===== config.mk =====
export PLATFORM = ihp-sg13g2
export DESIGN_NAME = pipe_stage_buf
export DESIGN_NICKNAME = d
export VERILOG_FILES = /design/src/rtl/pipe_stage_buf_pkg.sv /design/src/rtl/pipe_stage_buf_chk.sv /design/src/rtl/pipe_stage_buf_slot.sv /design/src/rtl/pipe_stage_buf.sv
export SDC_FILE = /design/constraint.sdc
export NUM_CORES = 1
export LEC_CHECK = 0
export BUFFER_PORTS_ARGS = -buffer_cell sg13g2_buf_4
export CELL_PAD_IN_SITES_DETAIL_PLACEMENT = 1
export CELL_PAD_IN_SITES_GLOBAL_PLACEMENT = 1
export CORE_ASPECT_RATIO = 1.5
export CORE_MARGIN = 24
export CORE_UTILIZATION = 46
export CTS_CLUSTER_DIAMETER = 30
export CTS_CLUSTER_SIZE = 7
export DETAILED_ROUTE_END_ITERATION = 8
export PLACE_DENSITY = 0.82
export SYNTH_ARGS = -nofsm -noshare
export SYNTH_HDL_FRONTEND = slang
export SYNTH_SLANG_ARGS = --single-unit

===== constraint.sdc =====
create_clock -name clk -period 13 [get_ports clk]
set_input_delay 2.6 -clock clk [delete_from_list [all_inputs] [get_ports clk]]
set_output_delay 2.6 -clock clk [all_outputs]
set_load 0.05 [all_outputs]

===== src/rtl/pipe_stage_buf_pkg.sv =====
// -----------------------------------------------------------------------------
// pipe_pkg
// Shared types and constants for the pipeline stage buffer.
//   HOLD_CNT_W  : width of the flush squash-window counter (FLUSH_HOLD <= 15)
//   pipe_slot_t : one buffer slot (valid, control vector, data payload) at the
//                 core's default stage widths; stage instances with other
//                 widths declare a slot type of the same field layout.
// -----------------------------------------------------------------------------
package pipe_pkg;

   localparam int HOLD_CNT_W = 4;
   localparam int DEF_CTRL_W = 16;
   localparam int DEF_DATA_W = 128;

   typedef struct packed {
      logic                  valid;
      logic [DEF_CTRL_W-1:0] ctrl;
      logic [DEF_DATA_W-1:0] data;
   } pipe_slot_t;

endpackage


===== src/rtl/pipe_stage_buf_chk.sv =====
// -----------------------------------------------------------------------------
// pipe_stage_buf_chk
// Structural invariants of the stage buffer.
//   clk, rst  : clock and asynchronous active-high reset
//   h_valid   : head slot valid
//   s_valid   : skid slot valid
//   out_valid : head entry valid as seen downstream
//   out_ctrl  : head control vector
// -----------------------------------------------------------------------------
module pipe_stage_buf_chk #(
   parameter int CTRL_W = 16
) (
   input logic              clk,
   input logic              rst,
   input logic              h_valid,
   input logic              s_valid,
   input logic              out_valid,
   input logic [CTRL_W-1:0] out_ctrl
);

   // The skid slot is only ever filled behind an occupied head.
   skid_implies_head : assert property (@(posedge clk) disable iff (rst)
      s_valid |-> h_valid);

   // An empty head never presents a live control vector downstream.
   idle_ctrl_zero : assert property (@(posedge clk) disable iff (rst)
      !out_valid |-> (out_ctrl == '0));

endmodule


===== src/rtl/pipe_stage_buf_slot.sv =====
// -----------------------------------------------------------------------------
// pipe_slot
// One storage slot of the stage buffer: a clearable, loadable register.
//   clk, rst : clock and asynchronous active-high reset (clears the slot)
//   clr      : synchronous clear to all-zero (wins over ld)
//   ld       : load d on the next rising edge
//   d, q     : slot contents in / out (type given by parameter slot_t)
// -----------------------------------------------------------------------------
module pipe_slot
   import pipe_pkg::*;
#(
   parameter type slot_t = pipe_slot_t
) (
   input  logic  clk,
   input  logic  rst,
   input  logic  clr,
   input  logic  ld,
   input  slot_t d,
   output slot_t q
);

   slot_t slot_q;
   slot_t slot_d;

   // Next slot value: clear has priority over load.
   always_comb begin
      slot_d = slot_q;
      if (clr) begin
         slot_d = '0;
      end else if (ld) begin
         slot_d = d;
      end else begin
         slot_d = slot_q;
      end
   end

   // Slot register with asynchronous reset.
   always_ff @(posedge clk or posedge rst) begin
      if (rst) begin
         slot_q <= '0;
      end else begin
         slot_q <= slot_d;
      end
   end

   assign q = slot_q;

endmodule


===== src/rtl/pipe_stage_buf.sv =====
// -----------------------------------------------------------------------------
// pipe_stage_buf
// Parametrised pipeline stage register with valid/ready handshake, a 2-entry
// skid buffer (head H drives the outputs, skid S catches the in-flight entry),
// an external stall and a flush that squashes the stage for FLUSH_HOLD edges.
//   clk, rst              : clock, asynchronous active-high reset
//   in_valid/in_ready     : upstream handshake (in_ready is registered)
//   in_ctrl, in_data      : upstream control vector and payload
//   stall                 : hold the head entry, nothing leaves the stage
//   flush                 : squash request, opens the hold window
//   out_valid/out_ready   : downstream handshake
//   out_ctrl, out_data    : head control vector (zero when idle) and payload
//   flush_busy            : squash window still active
//   occupancy             : number of held entries (0..2)
// -----------------------------------------------------------------------------
module pipe_stage_buf
   import pipe_pkg::*;
#(
   parameter int CTRL_W     = 16,
   parameter int DATA_W     = 128,
   parameter int CLEAR_DATA = 1,
   parameter int FLUSH_HOLD = 2
) (
   input  logic              clk,
   input  logic              rst,
   input  logic              in_valid,
   output logic              in_ready,
   input  logic [CTRL_W-1:0] in_ctrl,
   input  logic [DATA_W-1:0] in_data,
   input  logic              stall,
   input  logic              flush,
   output logic              out_valid,
   input  logic              out_ready,
   output logic [CTRL_W-1:0] out_ctrl,
   output logic [DATA_W-1:0] out_data,
   output logic              flush_busy,
   output logic [1:0]        occupancy
);

   typedef struct packed {
      logic              valid;
      logic [CTRL_W-1:0] ctrl;
      logic [DATA_W-1:0] data;
   } stage_slot_t;

   localparam logic [HOLD_CNT_W-1:0] HOLD_LOAD = HOLD_CNT_W'(FLUSH_HOLD - 1);

   // A slot that gives up its entry: control is always zeroed, data only when
   // CLEAR_DATA is set (otherwise the stale payload is kept to save toggling).
   function automatic stage_slot_t vacate(input stage_slot_t s);
      stage_slot_t r;
      r.valid = 1'b0;
      r.ctrl  = '0;
      if (CLEAR_DATA != 0) begin
         r.data = '0;
      end else begin
         r.data = s.data;
      end
      return r;
   endfunction

   stage_slot_t            h_q, h_d, s_q, s_d, in_slot;
   logic                   h_ld, s_ld, slot_clr;
   logic                   push, pop, squash;
   logic [HOLD_CNT_W-1:0]  hold_cnt_q, hold_cnt_d;
   logic                   in_ready_q, in_ready_d;
   logic                   flush_busy_q, flush_busy_d;
   logic [1:0]             occupancy_q, occupancy_d;

   // Handshake decode, hold window counter and slot next-state.
   always_comb begin
      push          = in_valid & in_ready_q;
      pop           = h_q.valid & out_ready & ~stall;
      squash        = flush | (hold_cnt_q != '0);
      in_slot.valid = 1'b1;
      in_slot.ctrl  = in_ctrl;
      in_slot.data  = in_data;
      h_d           = h_q;
      s_d           = s_q;
      h_ld          = 1'b0;
      s_ld          = 1'b0;

      // A new flush (also inside the window) reloads the counter.
      if (flush) begin
         hold_cnt_d = HOLD_LOAD;
      end else if (hold_cnt_q != '0) begin
         hold_cnt_d = hold_cnt_q - HOLD_CNT_W'(1);
      end else begin
         hold_cnt_d = hold_cnt_q;
      end

      if (squash) begin
         // Anything accepted on a squash edge is dropped with the stage.
         h_d  = vacate(h_q);
         s_d  = vacate(s_q);
         h_ld = 1'b1;
         s_ld = 1'b1;
      end else if (!h_q.valid) begin
         // Empty stage: S is necessarily empty, a push lands in H.
         h_d  = push ? in_slot : h_q;
         h_ld = push;
      end else if (pop) begin
         h_ld = 1'b1;
         if (s_q.valid) begin
            h_d  = s_q;
            s_d  = push ? in_slot : vacate(s_q);
            s_ld = 1'b1;
         end else begin
            h_d  = push ? in_slot : vacate(h_q);
         end
      end else begin
         // Head blocked: an accepted entry is caught by the skid slot.
         s_d  = push ? in_slot : s_q;
         s_ld = push;
      end

      slot_clr     = squash & (CLEAR_DATA != 0);
      in_ready_d   = ~s_d.valid & (hold_cnt_d == '0);
      flush_busy_d = (hold_cnt_d != '0);
      occupancy_d  = {1'b0, h_d.valid} + {1'b0, s_d.valid};
   end

   // Control registers: hold counter and the registered status outputs.
   always_ff @(posedge clk or posedge rst) begin
      if (rst) begin
         hold_cnt_q   <= '0;
         in_ready_q   <= 1'b1;
         flush_busy_q <= 1'b0;
         occupancy_q  <= 2'd0;
      end else begin
         hold_cnt_q   <= hold_cnt_d;
         in_ready_q   <= in_ready_d;
         flush_busy_q <= flush_busy_d;
         occupancy_q  <= occupancy_d;
      end
   end

   pipe_slot #(.slot_t(stage_slot_t)) u_head (
      .clk (clk),
      .rst (rst),
      .clr (slot_clr),
      .ld  (h_ld),
      .d   (h_d),
      .q   (h_q)
   );

   pipe_slot #(.slot_t(stage_slot_t)) u_skid (
      .clk (clk),
      .rst (rst),
      .clr (slot_clr),
      .ld  (s_ld),
      .d   (s_d),
      .q   (s_q)
   );

   pipe_stage_buf_chk #(.CTRL_W(CTRL_W)) u_chk (
      .clk       (clk),
      .rst       (rst),
      .h_valid   (h_q.valid),
      .s_valid   (s_q.valid),
      .out_valid (h_q.valid),
      .out_ctrl  (h_q.ctrl)
   );

   assign out_valid  = h_q.valid;
   assign out_ctrl   = h_q.ctrl;
   assign out_data   = h_q.data;
   assign in_ready   = in_ready_q;
   assign flush_busy = flush_busy_q;
   assign occupancy  = occupancy_q;

endmodule

==> impl_metrics.tcl <==
set metrics [dict create \
    worst_pin_slew_ps 521.9 \
    holdBufCountCts 0 \
    ys_seq_area_frac 0.5383 \
    arrival_ps 4830 \
    grt_first_pass_wirelength_um 113800 \
    drtIter0Drc 866 \
    post-route-cell-area_um2 35700 \
    cp_num_buf_inv 9 \
    grt_max_degree 17 \
    htree_levels 4 \
    synth_area_um2 27120 \
    crit_chain "buf_4 -> nand2b_1 -> buf_1 -> buf_1 -> mux2_1 -> buf_1 -> buf_1 -> buf_1 -> buf_1 -> buf_1 -> buf_1 -> o21ai_1 -> a21oi_1" \
    final_cell_mix "dfrbpq_1, buf_4, buf_1" \
    grt_usage 0.1144 \
    powerDensity_nw_per_um2 81.10 \
    cellInternalPower_w 0.002356 \
    area.growth.synth_to_final_pct 31.64 \
    timing.final.crit_period_ps 4649 \
    ys.flop_type "dfrbpq_1" \
    max_freq_mhz 215.1 \
    synthDistinctLibCells 24 \
    gr-total-overflow 0 \
    clock_path_buffers 3 \
    ir_drop_mv 0.8933 \
    drive_gt1_frac 0.1899 \
    clockPowerShare 0.478 \
    setup_viol 0 \
    rsz0062_at_grt "no" \
    antenna_found_initial 0 \
    crit_fanout 8 \
    io_pins 299 \
    root_buffer "buf_16" \
    wl_um 74190 \
    startpoint_type "input pin" \
    crit_family "buffers and inverters" \
    rows 78 \
    core-area_um2 58450 \
    port_buffers 298 \
    seqPwrFrac 0.447 \
    cts_tree "built" \
    ant_nets 0 \
    min_path_type "reg2reg" \
    drc 0 \
    final_util 0.6109 \
    placed_area_um2 31440 \
    fp.dieW_um 246.3 \
    critPathMaxStageDelay_ps 240 \
    drt_pass1_iterations 5 \
    syn_area_per_cell_um2 16.15 \
    yosysWarnings 1 \
    syn_nets 1829 \
    status "complete, but fails checks" \
    p_leak_nw 1469 \
    p_switching_w 0.0005381 \
    num_vias 14440 \
    dp_hpwl_um 55590 \
    dieHeight_um 345.4 \
    final_hold_viol_count 0 \
    final_nets 2321 \
    p_comb_frac 0.076 \
    critical_path_required_ps 13180 \
    ys_ff_latch 298 \
    slowest_stage "mux2_1" \
    finalCritPeriodShare 0.3576 \
    crit_top_cell "buf_1" \
    post_drt_wl_per_cell_um 33.54 \
    post_cts_resized 0 \
    clkLatencyLatePin_ps 310 \
    routed_via_density 6.530 \
    syn_inst 1679 \
    switching_share 0.1858 \
    fin_skew_ps 5.445 \
    diodes 0 \
    clkTransAtPathRegs_ps 20 \
    dieArea_um2 85060 \
    violations "fanout limit" \
    maxCapViolCount 0 \
    slew_violations 0 \
    tap-cell-count 0 \
    first_global_vias 15270 \
    clock-sinks 298 \
    place_congestion 0.5485 \
    end_kind "flip-flop" \
    relSlewSlack 0.7919 \
    cts_setup_buffers 0 \
    drv_fanout 1 \
    tns_ps 0 \
    initial_core_util 0.4640 \
    numCtsBuffers 81 \
    criticalPathCategory "in2reg" \
]
flip-flops by register name, indices dropped and copies added, names as in the netlist:
register    flops
u_head.q      145
u_skid.q      145
hold_cnt_q      4
occupancy       2
flush_busy      1
in_ready        1
worst min-delay path: stages (launching register included):
cell      delay, ps
dfrbpq_1        170
inv_1            40
nor3_1           40
power groups by stage:
stage	registers (W)	logic [W]	clock network, W
finish	0.00129	0.000219	0.00138
global route	0.00130	0.000234	0.00143
CTS	0.00129	0.000220	0.00139
detailed placement	0.00130	0.000216	0
global placement	0.00130	0.000212	0
floorplan	0.00137	0.0000743	0
final timing paths:
check,cells past startpoint,endpoint,start,slack (ps)
setup / recovery,13,u_head.q[89],stall,8350
hold / removal,2,hold_cnt_q[3],hold_cnt_q[3],290
setup reg to reg,10,u_head.q[89],u_head.q[144],10760
hold reg to reg,2,hold_cnt_q[3],hold_cnt_q[3],290
max in group asynchronous,8,u_head.q[88],rst,8930
min in group asynchronous,2,u_head.q[0],rst,2610
layout make-up:
| type | instances | area [um2] |
|---|---|---|
| Clock buffer | 94 | 4024 |
| Clock inverter | 30 | 237.7 |
| Fill cell | 3754 | 22750 |
| Inverter | 151 | 823.7 |
| Multi-Input combinational cell | 1047 | 9560 |
| Sequential cell | 298 | 14600 |
| Timing Repair Buffer | 592 | 6459 |
metal layers:
layer	GRT usage	part of all wire	routed length, um	vias up
Metal1	-	-	-	7151
Metal2	0.2981	0.54	40260	6953
Metal3	0.1727	0.43	31950	338
Metal4	0.001026	0.026	1957	2
Metal5	0	0.00032	24	-
cell families (layout without fill, tap and decap cells):
kind of cell | count (synthesis) | after routing | synth area share
flops | 298 | 298 | 0.5383
compound gates | 444 | 444 | 0.1485
mux | 3 | 3 | 0.002007
simple gates | 599 | 599 | 0.2014
buf+inv | 334 | 867 | 0.1092
xor+xnor | 1 | 1 | 0.0005352
synth_stat cells, types with 2 or more instances:
| cell | number | share of area |
|---|---|---|
| buf_2 | 65 | 0.022 |
| nor3_1 | 290 | 0.097 |
| or2_1 | 2 | 0.00067 |
| mux2_1 | 3 | 0.0020 |
| dfrbpq_1 | 298 | 0.54 |
| a21oi_1 | 151 | 0.051 |
| nand2_1 | 4 | 0.0011 |
| buf_4 | 19 | 0.010 |
| o21ai_1 | 293 | 0.098 |
| buf_8 | 34 | 0.030 |
| nand3_1 | 285 | 0.095 |
| buf_1 | 65 | 0.017 |
| nand3b_1 | 2 | 0.00094 |
| nand2b_1 | 2 | 0.00067 |
| nand4_1 | 4 | 0.0016 |
| nor2_1 | 4 | 0.0011 |
| nor2b_1 | 2 | 0.00067 |
| inv_1 | 150 | 0.030 |
per-stage QoR:
stage,total power [W],worst slack (ps),hold WS (ps),instances
3_3_place_gp,0.001513,8246,273.5,2088
2_1_floorplan,0.001441,5166,265.0,1679
4_1_cts,0.002900,8452,289.2,2212
6_report,0.002896,8351,288.9,2212
5_1_grt,0.002957,8262,302.6,2212
3_5_place_dp,0.001517,8114,282.5,2088
(Power assumes the default switching activity.)
